$ cat src/rtl/nibble_serial_adder_pkg.sv
// Shared types and constants for the nibble-serial wide adder.
package nibble_serial_adder_pkg;

  localparam int NIBBLE_W = 4;

  typedef enum logic [1:0] {
    IDLE = 2'd0,
    RUN  = 2'd1,
    DONE = 2'd2
  } state_e;

  // Counter must keep at least one bit even when only one nibble is processed.
  function automatic int cnt_width(input int nibbles);
    return (nibbles > 1) ? $clog2(nibbles) : 1;
  endfunction

endpackage

$ cat src/rtl/nibble_serial_adder_if.sv
// Operand/result handshake bundle between the operand source and the result consumer.
interface nibble_serial_adder_if #(
  parameter int NIBBLES = 4
);
  localparam int W = 4 * NIBBLES;

  logic         in_valid;
  logic         in_ready;
  logic [W-1:0] op_a;
  logic [W-1:0] op_b;
  logic         cin;
  logic         out_valid;
  logic         out_ready;
  logic [W:0]   sum;

  modport master (
    output in_valid, op_a, op_b, cin, out_ready,
    input  in_ready, out_valid, sum
  );

  modport slave (
    input  in_valid, op_a, op_b, cin, out_ready,
    output in_ready, out_valid, sum
  );

endinterface

$ cat src/rtl/nibble_serial_adder_adder.sv
// The existing 4-bit ripple adder slice: S = A + B + CI, S[4] is carry-out.
module adder (
  input  logic [3:0] A,
  input  logic [3:0] B,
  input  logic       CI,
  output logic [4:0] S
);

  assign S = {1'b0, A} + {1'b0, B} + {4'b0000, CI};

endmodule

$ cat src/rtl/nibble_serial_adder.sv
// Wide adder that pushes one nibble per cycle through a single 4-bit adder,
// carrying between nibbles only through a register.
module nibble_serial_adder
  import nibble_serial_adder_pkg::*;
#(
  parameter int NIBBLES = 4
) (
  input  logic                  clk,
  input  logic                  rst,
  nibble_serial_adder_if.slave  bus
);

  localparam int W     = NIBBLE_W * NIBBLES;
  localparam int CNT_W = cnt_width(NIBBLES);
  localparam logic [CNT_W-1:0] CNT_LAST = CNT_W'(NIBBLES - 1);

  state_e           r_state;
  state_e           w_state_nxt;
  logic [CNT_W-1:0] r_cnt;
  logic             r_carry;
  logic [W-1:0]     r_a;
  logic [W-1:0]     r_b;
  logic [W-1:0]     r_result;
  logic             w_load;
  logic             w_step;
  logic [4:0]       w_s;

  adder u_adder (
    .A  (r_a[NIBBLE_W-1:0]),
    .B  (r_b[NIBBLE_W-1:0]),
    .CI (r_carry),
    .S  (w_s)
  );

  // State register.
  always_ff @(posedge clk or posedge rst) begin
    if (rst) begin
      r_state <= IDLE;
    end else begin
      r_state <= w_state_nxt;
    end
  end

  // Next-state and datapath strobes.
  always_comb begin
    w_state_nxt = r_state;
    w_load      = 1'b0;
    w_step      = 1'b0;
    case (r_state)
      IDLE: begin
        if (bus.in_valid) begin
          w_load      = 1'b1;
          w_state_nxt = RUN;
        end else begin
          w_state_nxt = IDLE;
        end
      end
      RUN: begin
        w_step = 1'b1;
        if (r_cnt == CNT_LAST) begin
          w_state_nxt = DONE;
        end else begin
          w_state_nxt = RUN;
        end
      end
      DONE: begin
        if (bus.out_ready) begin
          w_state_nxt = IDLE;
        end else begin
          w_state_nxt = DONE;
        end
      end
      default: begin
        w_state_nxt = IDLE;
      end
    endcase
  end

  // Operand shift registers, carry chain register, nibble counter and result.
  always_ff @(posedge clk or posedge rst) begin
    if (rst) begin
      r_a      <= '0;
      r_b      <= '0;
      r_carry  <= 1'b0;
      r_cnt    <= '0;
      r_result <= '0;
    end else if (w_load) begin
      r_a      <= bus.op_a;
      r_b      <= bus.op_b;
      r_carry  <= bus.cin;
      r_cnt    <= '0;
      r_result <= '0;
    end else if (w_step) begin
      r_result[r_cnt*NIBBLE_W +: NIBBLE_W] <= w_s[3:0];
      r_carry <= w_s[4];
      r_a     <= r_a >> NIBBLE_W;
      r_b     <= r_b >> NIBBLE_W;
      if (r_cnt != CNT_LAST) begin
        r_cnt <= r_cnt + CNT_W'(1);
      end
    end
  end

  // in_ready is masked by rst so it reads low while reset is held, even though the state is IDLE.
  assign bus.in_ready  = (r_state == IDLE) && !rst;
  assign bus.out_valid = (r_state == DONE);
  assign bus.sum       = (r_state == DONE) ? {r_carry, r_result} : '0;

endmodule

$ cat src/flat_wrapper.sv
// flat-port wrapper written by rule: the top's interface ports become plain ports
module nibble_serial_adder_flat import nibble_serial_adder_pkg::*;
#(
  parameter int NIBBLES = 4
)
  (clk, rst, bus_in_valid, bus_op_a, bus_op_b, bus_cin, bus_out_ready, bus_in_ready, bus_out_valid, bus_sum);
  nibble_serial_adder_if #(.NIBBLES(NIBBLES)) bus_i ();
  input  logic clk;
  input  logic rst;
  input wire logic [$bits(bus_i.in_valid)-1:0] bus_in_valid;
  input wire logic [$bits(bus_i.op_a)-1:0] bus_op_a;
  input wire logic [$bits(bus_i.op_b)-1:0] bus_op_b;
  input wire logic [$bits(bus_i.cin)-1:0] bus_cin;
  input wire logic [$bits(bus_i.out_ready)-1:0] bus_out_ready;
  output wire logic [$bits(bus_i.in_ready)-1:0] bus_in_ready;
  output wire logic [$bits(bus_i.out_valid)-1:0] bus_out_valid;
  output wire logic [$bits(bus_i.sum)-1:0] bus_sum;
  assign bus_i.in_valid = bus_in_valid;
  assign bus_i.op_a = bus_op_a;
  assign bus_i.op_b = bus_op_b;
  assign bus_i.cin = bus_cin;
  assign bus_i.out_ready = bus_out_ready;
  assign bus_in_ready = bus_i.in_ready;
  assign bus_out_valid = bus_i.out_valid;
  assign bus_sum = bus_i.sum;
  nibble_serial_adder #(.NIBBLES(NIBBLES)) u_core (.clk(clk), .rst(rst), .bus(bus_i));
endmodule
$ cat config.mk
export PLATFORM = ihp-sg13g2
export DESIGN_NAME = nibble_serial_adder_flat
export DESIGN_NICKNAME = d
export VERILOG_FILES = /design/src/rtl/nibble_serial_adder_pkg.sv /design/src/rtl/nibble_serial_adder_if.sv /design/src/rtl/nibble_serial_adder_adder.sv /design/src/rtl/nibble_serial_adder.sv /design/src/flat_wrapper.sv
export SDC_FILE = /design/constraint.sdc
export NUM_CORES = 1
export LEC_CHECK = 0
export ABC_CLOCK_PERIOD_IN_PS = 1600
export BUFFER_PORTS_ARGS = -buffer_cell sg13g2_buf_2
export CAP_MARGIN = 40
export CORE_UTILIZATION = 30
export DETAILED_ROUTE_END_ITERATION = 16
export PLACE_DENSITY_LB_ADDON = 0.25
export RECOVER_POWER = 100
export SLEW_MARGIN = 30
export SYNTH_ARGS = -nofsm -noshare
export SYNTH_HDL_FRONTEND = slang
export SYNTH_SLANG_ARGS = --single-unit
export TNS_END_PERCENT = 50
$ cat constraint.sdc
create_clock -name clk -period 1.6 [get_ports clk]
set_input_delay 0.16 -clock clk [delete_from_list [all_inputs] [get_ports clk]]
set_output_delay 0.16 -clock clk [all_outputs]
set_load 0.01 [all_outputs]
After elaboration in Yosys (flattened, before gate mapping)
Cells that the tools add are included.

operators by class
  add/subtract/negate cells = 4
  equality and inequality tests = 4
  shift-type cells = 2
  multiplexer cells = 20
  reductions and logical operators = 6

operators by type and width
  kind                       number
  $mux W16                   6
  $neg A4 Y34                1
  $shift A4 B34 Y16 const A  1
  $shiftx A4 B34 Y16         1
  $mux W17                   1
  $bwmux W16                 1
  $mux W2                    5
  $mux W1                    6
  $pmux W2 S3                1
  $add A4 B4 Y5              1
  $add A5 B1 Y5              1
  $eq A2 B2 Y1 const B       2
  $reduce_bool A2 Y1         2
  $add A2 B1 Y2 const B      1
  $eq A2 B1 Y1 const B       1
  $logic_not A2 Y1           1
  $ne A2 B2 Y1 const B       1
  $reduce_and A2 Y1          1
  $logic_and A1 B1 Y1        1
  $logic_not A1 Y1           1

storage, ports and cells
  register bits after elaboration = 53
  bits of input ports = 37
  output and inout port bits = 19

Logic depth before layout (Yosys ltp)
Gate-level depths: netlist of run 1.

  depth after elaboration = 6
  gate-level depth with buffers = 8
  depth with buffers taken out = 5

Modules after synthesis
Synthesis of run 1 repeated with hierarchy kept, for this count alone.

second synthesis, totals
  cell total of the unflattened synthesis = 272
  area total of the unflattened synthesis = 4556.8 um^2

by module, submodules not included
  module               instances  cells an instance  area an instance (um^2)  sequential area each (um^2)
  nibble_serial_adder  1          251                4313.7                   2596.4
  adder                1          21                 243.1                    0.0

Least setup slack after synthesis of run 1
Ideal clock, no wire load.

  kind = register to register
  start = reg u_core.r_carry
  end = reg u_core.r_result[15]
  data arrival time = 0.817 ns
  required time = 1.471 ns
  slack = 0.653 ns
  cell stages (with the launch flop) = 6
  path buffers = 0
  period minus slack after synthesis = 0.947 ns
  cells stage by stage = dfrbpq_1 o21ai_1 a21o_1 a22oi_1 xnor2_1 o21ai_1

between the ends
  cells in the longest elaborated chain, start to end = 5

ends and longest elaborated chain
  item                             line                            source
  from (decl)                      nibble_serial_adder.sv:20       logic r_carry;
  from (signal assigned)           nibble_serial_adder.sv:90       r_carry <= bus.cin;
  from (signal assigned)           nibble_serial_adder.sv:95       r_carry <= w_s[4];
  $add A5 B1 Y5                    nibble_serial_adder_adder.sv:9  assign S = {1'b0, A} + {1'b0, B} + {4'b0000, CI};
  $shiftx A4 B34 Y16               nibble_serial_adder.sv:94       r_result[r_cnt*NIBBLE_W +: NIBBLE_W] <= w_s[3:0];
  $bwmux W16                       nibble_serial_adder.sv:94
  $mux W16                         nibble_serial_adder.sv:93       end else if (w_step) begin
  $mux W16                         nibble_serial_adder.sv:87       end else if (w_load) begin
  to (signal, indexed assignment)  nibble_serial_adder.sv:94
  to (decl)                        nibble_serial_adder.sv:23       logic [W-1:0] r_result;

No other way between the ends. The select of a mux whose other input is x is not followed.
A chain may end at the register's enable or synchronous reset.

Final worst setup path of run 1
  start = reg u_core.r_state[0]
  end = out bus_sum[6]

between the ends
  cells in the longest elaborated chain, start to end = 2

ends and longest elaborated chain
  item                    line                        source
  from (decl)             nibble_serial_adder.sv:17   state_e r_state;
  from (signal assigned)  nibble_serial_adder.sv:40   r_state <= w_state_nxt;
  $eq A2 B2 Y1            nibble_serial_adder.sv:107  assign bus.sum = (r_state == DONE) ? {r_carry, r_result} : '0;
  $mux W17                nibble_serial_adder.sv:107
  to (decl)               flat_wrapper.sv:17          output wire logic [$bits(bus_i.sum)-1:0] bus_sum;

No other way between the ends.

==> results.sh, run 1 <==
export IMPL_pwr_share_clk_pct=10.5
export IMPL_vias_per_cell=5.88
export IMPL_ys_ff_latch=53
export IMPL_cts_resized=0
export IMPL_synth_area_per_cell_um2=16.9
export IMPL_cp_startpoint="u_core.r_state[0]"
export IMPL_fin_skew_ps=4.75
export IMPL_p_leak_uw=0.618
export IMPL_cts_tree="done"
export IMPL_grt_pass1_wl_um=14300
export IMPL_routed_wl_metal3_um=4450
export IMPL_routabilityCongestion=0.515
export IMPL_synth_comb_area_leader="simple AND/OR/NAND/NOR gates"
export IMPL_clock_fmax_mhz=744
export IMPL_synthesis_area_mm2=0.00457
export IMPL_placed_area_mm2=0.00511
export IMPL_seqPwrFrac_pct=59.4
export IMPL_use_metal4_pct=0
export IMPL_fin_crit_ps=1340
export IMPL_reg2reg_from="u_core.r_state[1]"
export IMPL_yosysUniqueCellTypes=23
export IMPL_clk_latency_ps=230
export IMPL_min_from="bus_out_ready"
export IMPL_finalSetupViolCount=0
export IMPL_placed_cells=338
export IMPL_power_frac_comb_pct=30.1
export IMPL_rsz0062_at_grt="false"
export IMPL_synthCells=270
export IMPL_crit_path_top_delay_cell="nor2b_1"
export IMPL_timing_hold_violations_final=0
export IMPL_vdd_ir_drop_max_mv=13.8
export IMPL_outcome="finished, final reports clean"
export IMPL_syn_nets=307
export IMPL_wl_metal4_um=56
export IMPL_fin_setup_tns_ps=0
export IMPL_use_metal3_pct=8.78
export IMPL_synth_compound_area_share_pct=14.1
export IMPL_arrival_ps=1180
export IMPL_grt_use_total_pct=4.95
export IMPL_hp_class="in2reg"
export IMPL_wl_per_cell_um=25.5
export IMPL_setup_worst_path_start_class="register"
export IMPL_muxShareOfSynthArea_pct=0
export IMPL_cts_setup_buffers=0
export IMPL_die_area_mm2=0.0251
export IMPL_fp_coreArea_mm2=0.0149
export IMPL_power_density_mw_per_mm2=917
export IMPL_path_delay_family="buffers and inverters"
export IMPL_ys_warn_count=1
export IMPL_drt_first_pass_iters=4
export IMPL_drv_slew=0
export IMPL_crit_chain="buf_1, nor2b_1, buf_1, and2_1, buf_1"
export IMPL_cp_max_fo=8
export IMPL_grt_max_degree=9
export IMPL_clockBufferDepth=2
export IMPL_metal2_usage_pct=11.3
export IMPL_synth_xor_area_share_pct=2.54
export IMPL_portBuffers=55
export IMPL_intPower_uw=3350
export IMPL_worstPathRequired_ps=1440
export IMPL_drtIter0Drc=136
export IMPL_wl_metal2_um=4420
export IMPL_tapCellCount=0
export IMPL_cap_violations=0
export IMPL_hold_ws_ps=79.5
export IMPL_io_pins=56
export IMPL_drv_fanout=0
export IMPL_antenna_found_initial=0
export IMPL_antennaDiodeCount=0
export IMPL_grt_ovfl_total=0
export IMPL_slew_limit_headroom_pct=87.0
export IMPL_finalWirelength_um=8920
export IMPL_vias=2059
export IMPL_max_stage_delay_ps=230
export IMPL_min_period_over_period_pct=84.0
export IMPL_yosysSeqAreaShare_pct=56.8
export IMPL_finalInstanceArea_mm2=0.00520
export IMPL_path_class="reg2out"
export IMPL_tightest_slew_ps=326
export IMPL_route_detailed_drc=0
export IMPL_clockRootBuffer="buf_4"
export IMPL_first_global_vias=2214
export IMPL_drive_gt1_share_pct=12.9
export IMPL_holdBufCountCts=0
export IMPL_rows=32
export IMPL_crit_top_cell="buf_1"
export IMPL_ant_nets=0
export IMPL_end_kind="output port"
export IMPL_die_w_um=158
export IMPL_initial_utilization_pct=30.8
export IMPL_cts_buffers=9
export IMPL_p_sw_share_pct=29.7
export IMPL_clk_pin_slew_ps=50
export IMPL_busiest_layer="Metal2"
export IMPL_dp_final_hpwl_um=7030
export IMPL_final_cells=350
export IMPL_synthSimpleGateAreaFrac_pct=20.6
export IMPL_power_net_switching_uw=1420
export IMPL_critPathBufInv=3
export IMPL_syn_to_final_growth_pct=13.7
export IMPL_clkSinkCount=53
export IMPL_h_tree_depth=3
export IMPL_dieHeight_um=158
export IMPL_fin_nets=386
==> registers in the layout, indices dropped and copies added (netlist names) <==
register         cells
u_core.r_a          16
u_core.r_b          16
u_core.r_result     16
u_core.r_cnt         2
u_core.r_state       2
u_core.r_carry       1
==> path summary, 6_finish.rpt <==
check | endpoint | slack [ps] | depth (start not counted)
worst max-delay path | bus_sum[6] | 260 | 5
worst min-delay path | u_core.r_state[1] | 80 | 2
worst max register to register | u_core.r_a[9] | 280 | 6
worst min register to register | u_core.r_result[12] | 290 | 2
max in group asynchronous | u_core.r_b[9] | 830 | 4
min in group asynchronous | u_core.r_result[15] | 270 | 2
==> cell usage after synthesis (all sizes together) <==
library cell	n	area, um^2
dfrbpq	53	2600
nand2	52	377
o21ai	28	254
a22oi	26	282
nand3	26	236
buf	19	209
and2	18	163
inv	12	65.3
a21oi	9	81.6
nor2b	5	49.0
nor2	4	32.7
xnor2	4	58.1
xor2	4	58.1
nand3b	3	38.1
a21o	2	25.4
nor3	2	18.1
or2	2	18.1
nand2b	1	9.07
==> logic make-up (layout without fill, tap and decap cells) <==
family                    after synthesis  count (layout)
and+or+nand+nor                       113             113
AOI/OAI and AO/OA                      65              65
DFF                                    53              53
buffers and inverters                  31             111
xor gates and xnor gates                8               8
==> stage by stage <==
stage               worst slack [ps]  total power (uW)  util [%]
finish                           255              4770      35.0
detailed placement               449              4330      34.4
global placement                 456              4320      34.4
CTS                              213              4830      35.4
floorplan                        304              3980         -
global route                     109              5120      35.0
==> cells in the final DEF, fill, tap and decap left out, drive strengths merged, types with 4 or more instances in the layout <==
cell type,Yosys,final
xnor2,4,4
and2,18,18
nand3,26,26
a21oi,9,9
nor2b,5,5
xor2,4,4
a22oi,26,26
buf,19,96
nand2,52,52
inv,12,15
nor2,4,4
o21ai,28,28
dfrbpq,53,53
==> power groups by stage <==
stage / combinational [uW] / clock [uW] / sequential [uW]
2_1_floorplan: 1170 / 0 / 2800
3_3_place_gp: 1460 / 0 / 2860
3_5_place_dp: 1470 / 0 / 2870
4_1_cts: 1470 / 522 / 2840
5_1_grt: 1660 / 572 / 2880
6_report: 1440 / 501 / 2830
==> per-layer routing <==
metal   up-vias  part of all wire [%]
Metal2      917                    50
Metal4        0                  0.63
Metal5        -                     0
Metal1     1125                     -
Metal3       17                    50
==> cell type report <==
class	instances	area, um^2
Fill cell	1006	9660
Sequential cell	53	2600
Multi-Input combinational cell	186	1690
Timing Repair Buffer	87	697
Clock buffer	9	131
Inverter	12	65.3
Clock inverter	3	16.3
(Power assumes the default switching activity.)
==> run 2, diff against run 1 <==
--- a/config.mk
+++ b/config.mk
@@ -5,7 +5,7 @@
 export SDC_FILE = /design/constraint.sdc
 export NUM_CORES = 1
 export LEC_CHECK = 0
-export ABC_CLOCK_PERIOD_IN_PS = 1600
+export ABC_CLOCK_PERIOD_IN_PS = 1100
 export BUFFER_PORTS_ARGS = -buffer_cell sg13g2_buf_2
 export CAP_MARGIN = 40
 export CORE_UTILIZATION = 30
==> constraint.sdc (replaced) <==
create_clock -name clk -period 1.1 [get_ports clk]
set_input_delay 0.11 -clock clk [delete_from_list [all_inputs] [get_ports clk]]
set_output_delay 0.11 -clock clk [all_outputs]
set_load 0.01 [all_outputs]
==> results.sh, run 2 (same netlist as run 1, synthesis figures left out) <==
export IMPL_clk_latency_ps=240
export IMPL_cts_tree="done"
export IMPL_clockRootBuffer="buf_4"
export IMPL_clock_fmax_mhz=955
export IMPL_final_cell_mix="59 x buf_2, 52 x nand2_1, 50 x dfrbpq_1, 46 x buf_1, 28 x o21ai_1"
export IMPL_fp_coreArea_mm2=0.0149
export IMPL_intPower_uw=5180
export IMPL_multi_input_area_mm2=0.00171
export IMPL_tightest_slew_ps=233
export IMPL_finalSetupViolCount=0
export IMPL_antenna_found_initial=0
export IMPL_seqPwrFrac_pct=56.4
export IMPL_hp_class="in2reg"
export IMPL_portBuffers=55
export IMPL_max_stage_delay_ps=210
export IMPL_drv_slew=0
export IMPL_crit_end="u_core.r_result[11]"
export IMPL_whs_path_depth=2
export IMPL_regToRegSetupSlack_ps=50
export IMPL_pwr_share_clk_pct=9.9
export IMPL_die_w_um=158
export IMPL_path_depth=6
export IMPL_grt_pass1_wl_um=14300
export IMPL_p_leak_uw=0.606
export IMPL_finalPower_uw=7330
export IMPL_fin_crit_ps=1050
export IMPL_tapCellCount=0
export IMPL_worstPathRequired_ps=1210
export IMPL_dieHeight_um=158
export IMPL_initial_utilization_pct=30.8
export IMPL_grt_use_total_pct=5.02
export IMPL_grt_ovfl_total=0
export IMPL_route_detailed_drc=0
export IMPL_grt_max_degree=9
export IMPL_placed_cells=353
export IMPL_fillCellCount=979
export IMPL_cp_startpoint="u_core.r_carry"
export IMPL_dp_final_hpwl_um=7220
export IMPL_setup_worst_path_start_class="register"
export IMPL_cts_buffers=9
export IMPL_clkSinkCount=53
export IMPL_vias=2180
export IMPL_rr_worst_depth=6
export IMPL_fin_nets=410
export IMPL_path_delay_family="compound AO/OA/AOI/OAI gates"
export IMPL_timing_rr_end="u_core.r_result[11]"
export IMPL_final_cells=374
export IMPL_vias_per_cell=5.83
export IMPL_min_period_over_period_pct=95.2
export IMPL_cap_violations=0
export IMPL_crit_path_top_delay_cell="dfrbpq_2"
export IMPL_wl_metal2_um=4590
export IMPL_slew_limit_headroom_pct=90.7
export IMPL_outcome="finished, final reports clean"
export IMPL_vdd_ir_drop_max_mv=13.3
export IMPL_hold_ws_ps=29.4
export IMPL_power_density_mw_per_mm2=1330
export IMPL_antennaDiodeCount=0
export IMPL_clk_pin_slew_ps=50
export IMPL_p_sw_share_pct=29.3
export IMPL_routed_wl_metal3_um=4480
export IMPL_io_pins=56
export IMPL_h_tree_depth=3
export IMPL_seq_area_mm2=0.00260
export IMPL_fin_skew_ps=5.12
export IMPL_wl_per_cell_um=24.6
export IMPL_cp_max_fo=5
export IMPL_utilization_pct=37.2
export IMPL_critPathBufInv=1
export IMPL_crit_top_cell="o21ai_1"
export IMPL_min_from="bus_out_ready"
export IMPL_finalWirelength_um=9220
export IMPL_power_net_switching_uw=2150
export IMPL_wl_metal4_um=149
export IMPL_crit_chain="o21ai_1, a21o_1, a22oi_1, xnor2_1, buf_2, o21ai_1"
export IMPL_arrival_ps=1160
export IMPL_power_frac_comb_pct=33.7
export IMPL_reg2reg_from="u_core.r_carry"
export IMPL_first_global_vias=2293
export IMPL_drive_gt1_share_pct=21.4
export IMPL_layout_commonest_cell="buf_2"
export IMPL_drt_first_pass_iters=4
export IMPL_finalInstanceArea_mm2=0.00553
export IMPL_top_regs="u_core.r_a: 16 flops, u_core.r_b: 16 flops, u_core.r_result: 16 flops"
export IMPL_holdBufCountCts=0
export IMPL_routabilityCongestion=0.504
export IMPL_ant_nets=0
export IMPL_placed_area_mm2=0.00528
export IMPL_end_kind="register"
export IMPL_rsz0062_at_grt="true"
export IMPL_clockBufferDepth=2
export IMPL_syn_to_final_growth_pct=21.0
export IMPL_drv_fanout=0
export IMPL_path_class="reg2reg"
export IMPL_die_area_mm2=0.0251
export IMPL_drtIter0Drc=107
export IMPL_rows=32
export IMPL_timing_hold_violations_final=0
run 2: worst min path at each step:
stage | end | slack, ps
after global routing | u_core.r_state[1] | 3
after detailed placement | u_core.r_state[1] | 260
after floorplan | u_core.r_state[1] | 190
after global placement | u_core.r_state[1] | 270
after CTS | u_core.r_state[1] | 20
final | u_core.r_state[1] | 30
run 2: metal layers:
metal	share of wire (%)	track usage (%)
Metal5	0	0
Metal4	1.6	0.0716
Metal3	49	8.51
Metal2	50	11.9
run 2: area by class of cell:
| class | instances | share of cell area, % |
|---|---|---|
| Multi-Input combinational cell | 186 | 30.8 |
| Clock inverter | 3 | 0.295 |
| Timing Repair Buffer | 111 | 18.3 |
| Clock buffer | 9 | 2.36 |
| Sequential cell | 53 | 47.0 |
| Inverter | 12 | 1.18 |
run 2: power by group through the flow:
stage	registers [uW]	clock network, uW	logic [uW]
finish	4130	725	2470
global route	4210	827	2790
CTS	4150	755	2300
detailed placement	4180	0	2290
global placement	4160	0	2280
floorplan	4070	0	1710
run 2: metrics by stage:
stage | setup WS [ps] | setup TNS (ps)
floorplan | 153 | 0
global placement | 66.8 | 0
detailed placement | 30.0 | 0
CTS | 5.43 | 0
global route | -41.3 | -490
finish | 53.3 | 0
run 2: what timing repair did:
item | in CTS | in global routing
setup buffers | 1 | 9
endpoints found under the setup margin | 17 | 36
gates resized for setup | 2 | 9
gates cloned | 0 | 0
pin swaps | 0 | 10
